==> src/rtl/alu_pkg.sv <==
// Shared ALU definitions: opcodes, default datapath width and the multiplier state encoding.
package alu_pkg;

    localparam logic [2:0] ALU_OP_ADD    = 3'b000;
    localparam logic [2:0] ALU_OP_SUB    = 3'b001;
    localparam int         DEFAULT_WIDTH = 16;

    typedef enum logic [1:0] {
        IDLE = 2'd0,
        EXAM = 2'd1,
        WAIT = 2'd2,
        RESP = 2'd3
    } state_t;

endpackage

==> src/rtl/alu_mult_seq_if.sv <==
// Host request/response and external-ALU signals of the sequential Booth multiplier.
interface alu_mult_seq_if #(
    parameter int WIDTH = 16
);
    logic             req_valid;
    logic             req_ready;
    logic [WIDTH-1:0] req_a;
    logic [WIDTH-1:0] req_b;
    logic             resp_valid;
    logic             resp_ready;
    logic [WIDTH-1:0] resp_result;
    logic             resp_err;
    logic             alu_start;
    logic [2:0]       alu_op;
    logic [WIDTH-1:0] alu_a;
    logic [WIDTH-1:0] alu_b;
    logic [WIDTH-1:0] alu_out;
    logic             alu_done;

    // environment side: host plus ALU
    modport master (
        output req_valid, req_a, req_b, resp_ready, alu_out, alu_done,
        input  req_ready, resp_valid, resp_result, resp_err,
               alu_start, alu_op, alu_a, alu_b
    );

    modport slave (
        input  req_valid, req_a, req_b, resp_ready, alu_out, alu_done,
        output req_ready, resp_valid, resp_result, resp_err,
               alu_start, alu_op, alu_a, alu_b
    );
endinterface

==> src/rtl/alu_mult_seq.sv <==
// Radix-2 Booth signed multiplier driving an external add/sub ALU, one multiplier bit per step.
// Latency: WIDTH + 2*K cycles with a one-cycle ALU (K = ALU requests); per-request ALU timeout flags resp_err.
// Backpressure: one operation in flight, req_ready only in IDLE; result held until resp_ready.
module alu_mult_seq
    import alu_pkg::*;
#(
    parameter int WIDTH   = DEFAULT_WIDTH,
    parameter int TIMEOUT = 8
) (
    input  logic          clk,
    input  logic          rst,
    alu_mult_seq_if.slave bus
);
    localparam int IW = (WIDTH > 1) ? $clog2(WIDTH) : 1;
    localparam int CW = (TIMEOUT > 1) ? $clog2(TIMEOUT + 1) : 1;
    localparam logic [IW-1:0] LAST_BIT = IW'(WIDTH - 1);
    localparam logic [CW-1:0] CNT_LAST = CW'(TIMEOUT - 1);

    state_t           state, state_nxt;
    logic [WIDTH-1:0] m, q, acc;
    logic             q_prev;
    logic [IW-1:0]    i;
    logic [CW-1:0]    cnt;
    logic             err;
    logic [1:0]       pair;
    logic             need_alu, last_bit, timeout;

    assign pair     = {q[i], q_prev};
    assign need_alu = pair[1] ^ pair[0];
    assign last_bit = (i == LAST_BIT);
    assign timeout  = (cnt == CNT_LAST) && !bus.alu_done;

    always_ff @(posedge clk or posedge rst) begin
        if (rst) state <= IDLE;
        else     state <= state_nxt;
    end

    always_comb begin
        state_nxt = state;
        unique case (state)
            IDLE: if (bus.req_valid) state_nxt = EXAM;
            EXAM: begin
                if (need_alu)      state_nxt = WAIT;
                else if (last_bit) state_nxt = RESP;
            end
            WAIT: begin
                if (bus.alu_done)  state_nxt = last_bit ? RESP : EXAM;
                else if (timeout)  state_nxt = RESP;
            end
            RESP: if (bus.resp_ready) state_nxt = IDLE;
            default: state_nxt = IDLE;
        endcase
    end

    always_comb begin
        bus.req_ready   = (state == IDLE);
        bus.resp_valid  = (state == RESP);
        bus.resp_result = (state == RESP) ? acc : '0;
        bus.resp_err    = (state == RESP) && err;
    end

    // Datapath; ALU operands only change when a new request is launched, so they hold through WAIT.
    always_ff @(posedge clk or posedge rst) begin
        if (rst) begin
            m             <= '0;
            q             <= '0;
            acc           <= '0;
            q_prev        <= 1'b0;
            i             <= '0;
            cnt           <= '0;
            err           <= 1'b0;
            bus.alu_start <= 1'b0;
            bus.alu_op    <= ALU_OP_ADD;
            bus.alu_a     <= '0;
            bus.alu_b     <= '0;
        end else begin
            bus.alu_start <= 1'b0;
            unique case (state)
                IDLE: begin
                    if (bus.req_valid) begin
                        m      <= bus.req_a;
                        q      <= bus.req_b;
                        q_prev <= 1'b0;
                        acc    <= '0;
                        i      <= '0;
                        err    <= 1'b0;
                    end
                end
                EXAM: begin
                    if (need_alu) begin
                        bus.alu_start <= 1'b1;
                        bus.alu_op    <= pair[1] ? ALU_OP_SUB : ALU_OP_ADD;
                        bus.alu_a     <= acc;
                        bus.alu_b     <= m << i;
                        cnt           <= '0;
                    end else begin
                        q_prev <= q[i];
                        i      <= i + 1'b1;
                    end
                end
                WAIT: begin
                    if (bus.alu_done) begin
                        acc    <= bus.alu_out;
                        q_prev <= q[i];
                        i      <= i + 1'b1;
                    end else if (timeout) begin
                        acc <= '0;
                        err <= 1'b1;
                    end else begin
                        cnt <= cnt + 1'b1;
                    end
                end
                default: ;
            endcase
        end
    end

endmodule
==> src/flat_wrapper.sv <==
// flat-port wrapper written by rule: the top's interface ports become plain ports
module alu_mult_seq_flat import alu_pkg::*;
#(
    parameter int WIDTH   = DEFAULT_WIDTH,
    parameter int TIMEOUT = 8
)
  (clk, rst, bus_req_valid, bus_req_a, bus_req_b, bus_resp_ready, bus_alu_out, bus_alu_done, bus_req_ready, bus_resp_valid, bus_resp_result, bus_resp_err, bus_alu_start, bus_alu_op, bus_alu_a, bus_alu_b);
  alu_mult_seq_if #(.WIDTH(WIDTH)) bus_i ();
  input  logic clk;
  input  logic rst;
  input wire logic [$bits(bus_i.req_valid)-1:0] bus_req_valid;
  input wire logic [$bits(bus_i.req_a)-1:0] bus_req_a;
  input wire logic [$bits(bus_i.req_b)-1:0] bus_req_b;
  input wire logic [$bits(bus_i.resp_ready)-1:0] bus_resp_ready;
  input wire logic [$bits(bus_i.alu_out)-1:0] bus_alu_out;
  input wire logic [$bits(bus_i.alu_done)-1:0] bus_alu_done;
  output wire logic [$bits(bus_i.req_ready)-1:0] bus_req_ready;
  output wire logic [$bits(bus_i.resp_valid)-1:0] bus_resp_valid;
  output wire logic [$bits(bus_i.resp_result)-1:0] bus_resp_result;
  output wire logic [$bits(bus_i.resp_err)-1:0] bus_resp_err;
  output wire logic [$bits(bus_i.alu_start)-1:0] bus_alu_start;
  output wire logic [$bits(bus_i.alu_op)-1:0] bus_alu_op;
  output wire logic [$bits(bus_i.alu_a)-1:0] bus_alu_a;
  output wire logic [$bits(bus_i.alu_b)-1:0] bus_alu_b;
  assign bus_i.req_valid = bus_req_valid;
  assign bus_i.req_a = bus_req_a;
  assign bus_i.req_b = bus_req_b;
  assign bus_i.resp_ready = bus_resp_ready;
  assign bus_i.alu_out = bus_alu_out;
  assign bus_i.alu_done = bus_alu_done;
  assign bus_req_ready = bus_i.req_ready;
  assign bus_resp_valid = bus_i.resp_valid;
  assign bus_resp_result = bus_i.resp_result;
  assign bus_resp_err = bus_i.resp_err;
  assign bus_alu_start = bus_i.alu_start;
  assign bus_alu_op = bus_i.alu_op;
  assign bus_alu_a = bus_i.alu_a;
  assign bus_alu_b = bus_i.alu_b;
  alu_mult_seq #(.WIDTH(WIDTH), .TIMEOUT(TIMEOUT)) u_core (.clk(clk), .rst(rst), .bus(bus_i));
endmodule
==> config.mk <==
export PLATFORM = ihp-sg13g2
export DESIGN_NAME = alu_mult_seq_flat
export DESIGN_NICKNAME = d
export VERILOG_FILES = /design/src/rtl/alu_pkg.sv /design/src/rtl/alu_mult_seq_if.sv /design/src/rtl/alu_mult_seq.sv /design/src/flat_wrapper.sv
export SDC_FILE = /design/constraint.sdc
export NUM_CORES = 1
export LEC_CHECK = 0
export BUFFER_PORTS_ARGS = -buffer_cell sg13g2_buf_2
export CAP_MARGIN = 25
export CORE_MARGIN = 20
export CORE_UTILIZATION = 25
export CTS_CLUSTER_SIZE = 4
export DETAILED_ROUTE_END_ITERATION = 8
export SLEW_MARGIN = 5
export SYNTH_ARGS = -nofsm -noshare
export SYNTH_HDL_FRONTEND = slang
export SYNTH_SLANG_ARGS = --single-unit
==> constraint.sdc <==
create_clock -name clk -period 1.8 [get_ports clk]
set_input_delay 0.09 -clock clk [delete_from_list [all_inputs] [get_ports clk]]
set_output_delay 0.09 -clock clk [all_outputs]
set_load 0.02 [all_outputs]
==> results of run 1 <==
==> timing repair <==
item	in CTS	in global routing
hold endpoints to repair	49	0
setup buffers	0	0
hold buffers	49	0
==> registers in the layout, indices dropped and copies added (netlist names) <==
name                  count
u_core.bus.alu_op         1
u_core.state              2
u_core.q                 16
u_core.m                 16
u_core.q_prev             1
u_core.bus.alu_a         16
u_core.acc               16
u_core.bus.alu_start      1
u_core.bus.alu_b         16
u_core.err                1
u_core.i                  4
u_core.cnt                4
==> area by class of cell <==
cell class	instances	area, um2	area share [%]
Inverter	26	143	1.27
Multi-Input combinational cell	259	3550	31.5
Clock inverter	2	10.9	0.0966
Tie cell	2	14.5	0.129
Clock buffer	17	749	6.65
Sequential cell	94	4600	40.8
Timing Repair Buffer	206	2200	19.6
==> cell usage after synthesis (all sizes together) <==
| master | count |
|---|---|
| nand3b | 1 |
| mux2 | 85 |
| and3 | 2 |
| a21oi | 16 |
| or2 | 2 |
| a22oi | 21 |
| a221oi | 2 |
| nand2b | 6 |
| nand3 | 5 |
| nand2 | 22 |
| nor2 | 19 |
| nand4 | 4 |
| a21o | 5 |
| dfrbpq | 94 |
| nor3 | 7 |
| nor4 | 1 |
| and2 | 24 |
| nor2b | 9 |
| mux4 | 14 |
| o21ai | 14 |
| inv | 26 |
| tielo | 1 |
| buf | 36 |
==> worst max path at each step <==
stage                            start                               end  slack (ns)  cells after the start
3_5_place_dp   u_core.i[3]$_DFFE_PP0P_   u_core.bus.alu_b[6]$_DFFE_PP0P_        0.11                      7
6_report       u_core.i[3]$_DFFE_PP0P_   u_core.bus.alu_b[6]$_DFFE_PP0P_        0.13                      7
5_1_grt        u_core.i[3]$_DFFE_PP0P_   u_core.bus.alu_b[6]$_DFFE_PP0P_        0.02                      7
2_1_floorplan  u_core.i[3]$_DFFE_PP0P_  u_core.bus.alu_a[10]$_DFFE_PP0P_        0.39                      9
3_3_place_gp   u_core.i[3]$_DFFE_PP0P_   u_core.bus.alu_b[3]$_DFFE_PP0P_        0.13                      7
4_1_cts        u_core.i[3]$_DFFE_PP0P_   u_core.bus.alu_a[8]$_DFFE_PP0P_        0.11                      7
==> logic make-up after synthesis <==
family | after synthesis | synth area share, %
other | 1 | 0.0839
flip-flops | 94 | 53.2
buffers and inverters | 62 | 5.72
AND/OR/NAND/NOR | 102 | 10.1
AO/OA/AOI/OAI | 58 | 6.91
multiplexers | 99 | 24.0
==> power by group <==
part	switching [uW]	internal, uW
sequential	468	4170
clock	617	1330
combinational	1590	2040
total	2670	7540
==> routing by layer <==
layer   vias up  track usage [%]
Metal1     1927                -
Metal2     1612             10.9
Metal3       32             8.39
Metal4        0                0
Metal5        -                0
==> worst max-delay path: cells and delay by family, from the launching register on <==
kind                   cells  cell delay, ns
muxes                      4            0.75
buffers and inverters      2            0.33
AOI/OAI and AO/OA          1            0.29
DFF                        1            0.19
==> through the flow <==
step / instances / setup slack, ns / power [uW] / cell area [um2]
after floorplan: 417 / 0.392 / 7280 / 8660
after global placement: 538 / 0.130 / 8240 / 9710
after detailed placement: 538 / 0.107 / 8270 / 9710
after CTS: 606 / 0.106 / 10300 / 11300
after global routing: 606 / 0.0240 / 10800 / 11300
final: 606 / 0.134 / 10200 / 11300
==> results.py, run 1 <==
metrics = {
    "floorplanning": {
        "rows": 48,
        "die_y_um": 226,
        "coreArea_um2": 33700,
        "die_w_um": 226,
        "ios": 108,
        "tap_cells": 0,
        "die_area_um2": 51100,
        "start_util_pct": 25.7,
    },
    "worst_setup_path": {
        "r2r_start": "u_core.i[3]$_DFFE_PP0P_",
        "ff2ff_path_depth": 7,
        "reg2reg_to": "u_core.bus.alu_b[6]$_DFFE_PP0P_",
        "startpoint_type": "register",
        "crit_type": "register to register",
        "arrival_ns": 1.85,
        "crit_chain": "buf_2, mux2_1, mux4_1, mux2_1, a21oi_2, buf_1, mux2_1",
        "critPathMaxStageDelay_ns": 0.29,
        "cp_data_required_time_ns": 1.98,
        "cpMaxStageDelayCell": "a21oi_2",
        "crit_fanout": 8,
        "cp-end-kind": "register",
        "worst_path_most_repeated_cell": "mux2_1",
        "reg2reg_slack_ns": 0.13,
    },
    "timing": {
        "slew-limit-headroom_pct": 86.1,
        "fmax_mhz": 600,
        "hold_violations": 0,
        "max_slew.worst_pin.slew_ns": 0.349,
        "grt_setup_unrepaired": "no",
        "min_period_ns": 1.67,
        "final.setup_skew_ns": 0.00720,
        "slew_viol_final": 0,
        "period_share_pct": 92.5,
        "whs_ns": 0.0421,
        "finalSetupTns_ns": 0,
        "setup_viol_count_final": 0,
        "drv_fanout": 1,
    },
    "status": {
        "violations": "max-fanout violations",
        "status": "finished with violations",
    },
    "hold_path": {
        "hold_end": "u_core.q_prev$_DFFE_PP0P_",
        "min_path_type": "input port to register",
        "min_from": "bus_alu_done",
        "min_delay_path_depth": 3,
    },
    "power_and_ir_drop": {
        "leakagePower_uw": 1.49,
        "max-vdd-ir-drop_uv": 17300,
        "p_per_area_nw_per_um2": 906,
    },
    "drt": {
        "dr.pass1.iters": 4,
        "wl_metal2_um": 8890,
        "vias_per_cell": 5.89,
        "ant_nets": 0,
        "drt_iter0_markers": 142,
        "wl_per_cell_um": 29.3,
        "wl_um": 17700,
        "highest_layer": "Metal4",
        "metal3WireLength_um": 8690,
        "route.detailed.drc": 0,
        "wl_metal4_um": 163,
        "num_vias": 3571,
    },
    "clock_network": {
        "insertion_delay_ns": 0.30,
        "cts_max_level": 4,
        "cts_sinks": 94,
        "cts_tree": "built",
        "cts_buffers": 17,
        "cts.clk_slew.worst_paths_ns": 0.03,
        "cts-root-buf": "buf_8",
        "cts_resized": 0,
        "clk_path_buf_depth": 2,
    },
    "grt": {
        "antenna_found_initial": 0,
        "grt_start_max_net_pins": 17,
        "first_global_vias": 3954,
        "grt_pass1_wl_um": 27200,
        "track_usage_pct": 4.76,
        "gr-total-overflow": 0,
    },
    "job": {
        "max-cap-violations": 0,
    },
    "final_layout": {
        "antennaDiodeCount": 0,
        "drive_gt1_share_pct": 21.9,
        "layout_common_cells": "110 x buf_2, 94 x dfrbpq_1, 85 x mux2_1",
        "layout_commonest_cell": "buf_2",
        "final_nets": 659,
        "utilization_pct": 33.4,
        "area_growth_pct": 30.3,
        "fillCellCount": 2144,
    },
    "yosys": {
        "syn_area_per_cell_um2": 20.8,
        "netlist_instances": 416,
        "ys_ff_latch": 94,
        "synth_area_um2": 8650,
        "yosys_warnings": 1,
        "synthTopCellsByArea": "dfrbpq_1 53%, mux2_1 18%, mux4_1 6.2%",
        "synth_top_cell_by_area": "dfrbpq_1",
        "seq_area_frac_synth_pct": 53.2,
        "synth_top_area_share_pct": 53.2,
        "synth.distinct_cells": 27,
    },
    "placement": {
        "gp_congestion": 0.536,
        "portBuffers": 105,
        "hpwl_um": 13700,
    },
}
(Power assumes the default switching activity.)
==> run 2: changes to the inputs <==
--- a/config.mk
+++ b/config.mk
@@ -8,9 +8,10 @@
 export BUFFER_PORTS_ARGS = -buffer_cell sg13g2_buf_2
 export CAP_MARGIN = 25
 export CORE_MARGIN = 20
-export CORE_UTILIZATION = 25
+export CORE_UTILIZATION = 45
 export CTS_CLUSTER_SIZE = 4
 export DETAILED_ROUTE_END_ITERATION = 8
+export PLACE_DENSITY = 0.71
 export SLEW_MARGIN = 5
 export SYNTH_ARGS = -nofsm -noshare
 export SYNTH_HDL_FRONTEND = slang
==> results.py, run 2 (synthesized netlist as in run 1, its figures left out) <==
metrics = {
    "status": {
        "status": "finished with violations",
        "violations": "max-fanout violations",
    },
    "final_layout": {
        "antennaDiodeCount": 0,
        "final_cell_count_no_fill": 607,
        "utilization_pct": 59.7,
        "final_nets": 660,
        "layout_common_cells": "111 x buf_2, 94 x dfrbpq_1, 85 x mux2_1",
        "layout_commonest_cell": "buf_2",
        "area_growth_pct": 26.2,
        "drive_gt1_share_pct": 21.9,
    },
    "floorplanning": {
        "die_w_um": 179,
        "die_area_um2": 31900,
        "die_y_um": 179,
        "tap_cells": 0,
        "ios": 108,
        "coreArea_um2": 18300,
        "rows": 35,
        "start_util_pct": 47.3,
    },
    "power_and_ir_drop": {
        "combinationalPowerShare_pct": 38.0,
        "p_switching_uw": 2540,
        "internal-power_uw": 6830,
        "clkPwrFrac_pct": 12.6,
        "power.share.switching_pct": 27.1,
        "p_per_area_nw_per_um2": 859,
        "max-vdd-ir-drop_uv": 13900,
        "finalPower_uw": 9370,
        "leakagePower_uw": 0.548,
        "p_seq_share_pct": 49.4,
    },
    "drt": {
        "route.detailed.drc": 0,
        "drt_iter0_markers": 176,
        "wl_um": 16900,
        "dr.pass1.iters": 4,
        "ant_nets": 0,
        "vias_per_cell": 5.97,
        "num_vias": 3623,
        "wl_per_cell_um": 27.9,
    },
    "timing": {
        "finalSetupTns_ns": 0,
        "whs_ns": 0.0534,
        "drv_fanout": 1,
        "slew_viol_final": 0,
        "fmax_mhz": 594,
        "slew-limit-headroom_pct": 87.2,
        "period_share_pct": 93.6,
        "final.setup_skew_ns": 0.00285,
        "min_period_ns": 1.68,
        "grt_setup_unrepaired": "no",
        "max_slew.worst_pin.slew_ns": 0.320,
        "hold_violations": 0,
        "setup_viol_count_final": 0,
    },
    "worst_setup_path": {
        "crit_chain": "buf_2, mux2_1, mux4_1, mux2_1, a21oi_2, buf_8, buf_4, mux2_1",
        "crit_type": "register to register",
        "cp-end-kind": "register",
        "startpoint_type": "register",
        "cp_data_required_time_ns": 2.02,
        "worst_path_most_repeated_cell": "mux2_1",
        "crit_fanout": 8,
        "critPathMaxStageDelay_ns": 0.24,
        "arrival_ns": 1.90,
        "cpMaxStageDelayCell": "mux4_1",
    },
    "clock_network": {
        "clk_path_buf_depth": 2,
        "cts.clk_slew.worst_paths_ns": 0.03,
        "cts_buffers": 17,
        "insertion_delay_ns": 0.34,
        "cts-root-buf": "buf_4",
        "cts_tree": "built",
        "cts_sinks": 94,
        "cts_max_level": 4,
    },
    "placement": {
        "hpwl_um": 12900,
        "gp_congestion": 0.515,
        "portBuffers": 105,
        "dpl.cell_count": 535,
    },
    "grt": {
        "grt_pass1_wl_um": 26000,
        "track_usage_pct": 7.21,
        "antenna_found_initial": 0,
        "grt_start_max_net_pins": 17,
        "gr-total-overflow": 0,
        "first_global_vias": 3802,
    },
    "job": {
        "max-cap-violations": 0,
    },
    "hold_path": {
        "min_path_type": "input port to register",
    },
}
run 2: cell types whose count changed in the layout (fill, tap and decap cells not counted), sizes merged:
cell	before	now
dlygate4sd3	49	51
buf	174	173
run 2: power by group through the flow:
stage / Clock, uW / Sequential [uW] / Combinational, uW
6_report: 1180 / 4630 / 3560
5_1_grt: 1280 / 4730 / 3860
3_3_place_gp: 0 / 4650 / 3400
3_5_place_dp: 0 / 4670 / 3480
4_1_cts: 1200 / 4640 / 3570
2_1_floorplan: 0 / 4640 / 2650
run 2: layout make-up:
cell class,count,area [um2]
Multi-Input combinational cell,259,3550
Fill cell,907,7370
Inverter,26,143
Sequential cell,94,4600
Clock buffer,17,392
Clock inverter,2,10.9
Timing Repair Buffer,207,2210
Tie cell,2,14.5
run 2: stage by stage:
| step | setup WS, ns | instance area (um2) |
|---|---|---|
| after detailed placement | 0.00441 | 9670 |
| after global routing | 0.0316 | 10900 |
| after global placement | 0.0919 | 9670 |
| final | 0.116 | 10900 |
| after floorplan | 0.392 | 8660 |
| after CTS | 0.0489 | 10900 |
run 2: final timing paths:
check / slack, ns / cells after the start / startpoint / endpoint
max: 0.12 / 8 / u_core.i[3]$_DFFE_PP0P_ / u_core.bus.alu_b[12]$_DFFE_PP0P_
min: 0.05 / 5 / bus_req_valid / u_core.state[0]$_DFFE_PP0P_
max reg2reg: 0.12 / 8 / u_core.i[3]$_DFFE_PP0P_ / u_core.bus.alu_b[12]$_DFFE_PP0P_
min reg2reg: 0.31 / 2 / u_core.err$_DFFE_PP0P_ / u_core.err$_DFFE_PP0P_
max in group asynchronous: 0.87 / 5 / rst / u_core.m[10]$_DFFE_PP0P_
min in group asynchronous: 0.39 / 3 / rst / u_core.q[3]$_DFFE_PP0P_
run 2: routing by layer:
layer	track usage, %	vias to the layer above	wire (um)
Metal5	0	-	0
Metal4	0.0713	0	356
Metal3	11.1	71	7340
Metal2	18.6	1626	9240
Metal1	-	1926	-
run 2: timing repair:
item / 4_1_cts / 5_1_grt
hold endpoints to repair: 54 / 0
setup endpoints to repair: 1 / 9
setup buffers: 0 / 2
cloned: 0 / 0
pin swaps: 0 / 1
hold buffers: 51 / 0
resized for setup: 1 / 0
run 2: critical path: cells and delay by family, from the launching register on:
| kind | cells | cell delay, ns |
|---|---|---|
| muxes | 4 | 0.81 |
| AOI/OAI and AO/OA | 1 | 0.16 |
| DFF | 1 | 0.20 |
| buffers and inverters | 3 | 0.40 |
==> run 3: changes to the inputs <==
--- a/config.mk
+++ b/config.mk
@@ -8,10 +8,10 @@
 export BUFFER_PORTS_ARGS = -buffer_cell sg13g2_buf_2
 export CAP_MARGIN = 25
 export CORE_MARGIN = 20
-export CORE_UTILIZATION = 45
+export CORE_UTILIZATION = 50
 export CTS_CLUSTER_SIZE = 4
 export DETAILED_ROUTE_END_ITERATION = 8
-export PLACE_DENSITY = 0.71
+export PLACE_DENSITY = 0.78
 export SLEW_MARGIN = 5
 export SYNTH_ARGS = -nofsm -noshare
 export SYNTH_HDL_FRONTEND = slang
==> results.py, run 3 (synthesized netlist as in run 1, its figures left out) <==
metrics = {
    "status": {
        "status": "finished with violations",
        "violations": "max-fanout violations",
    },
    "drt": {
        "wl_per_cell_um": 27.6,
        "ant_nets": 0,
        "route.detailed.drc": 0,
        "metal3WireLength_um": 7500,
        "num_vias": 3675,
        "dr.pass1.iters": 4,
        "vias_per_cell": 6.02,
        "wl_um": 16800,
        "wl_metal4_um": 483,
        "highest_layer": "Metal4",
        "wl_metal2_um": 8840,
        "drt_iter0_markers": 212,
    },
    "final_layout": {
        "drive_gt1_share_pct": 21.6,
        "fillCellCount": 779,
        "area_growth_pct": 26.0,
        "layout_commonest_cell": "buf_2",
        "antennaDiodeCount": 0,
        "final_cell_count_no_fill": 610,
        "final_nets": 663,
        "final_area_um2": 10900,
        "layout_common_cells": "112 x buf_2, 94 x dfrbpq_1, 85 x mux2_1",
    },
    "clock_network": {
        "clk_path_buf_depth": 2,
        "cts_sinks": 94,
        "insertion_delay_ns": 0.34,
        "cts_tree": "built",
        "cts_resized": 0,
        "cts-root-buf": "buf_4",
        "cts.clk_slew.worst_paths_ns": 0.04,
        "cts_max_level": 4,
        "cts_buffers": 17,
    },
    "floorplanning": {
        "tap_cells": 0,
        "ios": 108,
        "die_area_um2": 29400,
        "die_y_um": 172,
        "die_w_um": 172,
        "start_util_pct": 51.4,
        "rows": 34,
        "coreArea_um2": 16800,
    },
    "placement": {
        "portBuffers": 105,
        "hpwl_um": 12700,
        "dpl_cell_area_um2": 9680,
        "dpl.cell_count": 541,
        "gp_congestion": 0.502,
    },
    "worst_setup_path": {
        "startpoint_type": "register",
        "cp-end-kind": "register",
        "crit_type": "register to register",
        "arrival_ns": 1.89,
        "cp_data_required_time_ns": 2.01,
        "crit_fanout": 8,
    },
    "power_and_ir_drop": {
        "leakagePower_uw": 0.458,
        "max-vdd-ir-drop_uv": 9250,
        "finalPower_uw": 9350,
        "p_per_area_nw_per_um2": 858,
    },
    "timing": {
        "finalSetupTns_ns": 0,
        "min_period_ns": 1.68,
        "grt_setup_unrepaired": "no",
        "slew_viol_final": 0,
        "fmax_mhz": 597,
        "setup_viol_count_final": 0,
        "final.setup_skew_ns": 0.00849,
        "slew-limit-headroom_pct": 86.1,
        "period_share_pct": 93.1,
        "max_slew.worst_pin.slew_ns": 0.349,
        "drv_fanout": 1,
        "hold_violations": 0,
    },
    "grt": {
        "track_usage_pct": 7.76,
        "antenna_found_initial": 0,
        "first_global_vias": 3842,
        "gr-total-overflow": 0,
        "grt_pass1_wl_um": 25600,
        "grt_start_max_net_pins": 17,
    },
    "job": {
        "max-cap-violations": 0,
    },
    "hold_path": {
        "min_path_type": "input port to asynchronous set/reset pin",
    },
}
==> run 3: cell types whose count changed in the layout (fill, tap and decap cells not counted) <==
cell / previous run / this run
dlygate4sd3_1: 51 / 50
buf_1: 42 / 47
buf_2: 111 / 112
buf_8: 18 / 16
==> run 3: layout make-up <==
| cell class | count | area (um2) | share of cell area [%] |
|---|---|---|---|
| timing repair buffer | 210 | 2190 | 20.1 |
| tie | 2 | 14.5 | 0.133 |
| inverter | 26 | 143 | 1.32 |
| multi-input combinational | 259 | 3550 | 32.5 |
| clock buffer | 17 | 392 | 3.60 |
| sequential | 94 | 4600 | 42.3 |
| clock inverter | 2 | 10.9 | 0.0999 |
==> run 3: timing repair <==
item,CTS,global route
endpoints found under the setup margin,0,3
setup buffers,0,0
hold buffers,50,0
endpoints found under the hold margin,51,0
==> run 3: final timing paths <==
path                                               endpoint                    start  slack, ns  cells past startpoint
setup / recovery                  u_core.cnt[3]$_DFFE_PP0P_  u_core.i[3]$_DFFE_PP0P_       0.12                      8
hold / removal                    u_core.acc[8]$_DFFE_PP0P_                      rst       0.02                      2
setup reg to reg                  u_core.cnt[3]$_DFFE_PP0P_  u_core.i[3]$_DFFE_PP0P_       0.12                      8
hold reg to reg                      u_core.err$_DFFE_PP0P_   u_core.err$_DFFE_PP0P_       0.29                      2
max in group asynchronous  u_core.bus.alu_b[13]$_DFFE_PP0P_                      rst       1.23                      4
min in group clk                u_core.state[0]$_DFFE_PP0P_            bus_req_valid       0.05                      5
==> run 3: layer usage <==
| layer | vias up | GRT usage [%] |
|---|---|---|
| Metal2 | 1666 | 19.9 |
| Metal5 | - | 0 |
| Metal3 | 78 | 12.0 |
| Metal4 | 0 | 0.0157 |
| Metal1 | 1931 | - |
==> run 3: critical path: stages, from the launching register on <==
cell	delay, ns
dfrbpq_1	0.18
buf_2	0.14
mux2_1	0.18
mux4_1	0.22
mux2_1	0.22
a21oi_2	0.21
buf_1	0.18
buf_1	0.16
o21ai_1	0.08
==> run 3: metrics by stage <==
stage          util [%]  worst slack (ns)  hold slack (ns)
3_5_place_dp       57.5            0.0880            0.260
4_1_cts            64.7            0.0966           0.0150
3_3_place_gp       57.5             0.160            0.257
6_report           64.7             0.124           0.0207
2_1_floorplan         -             0.392            0.171
5_1_grt            64.7           0.00279           0.0190
==> run 3: power breakdown <==
part,total [uW],switching [uW],internal [uW]
registers,4650,489,4160
logic,3520,1590,1930
clock network,1180,505,673
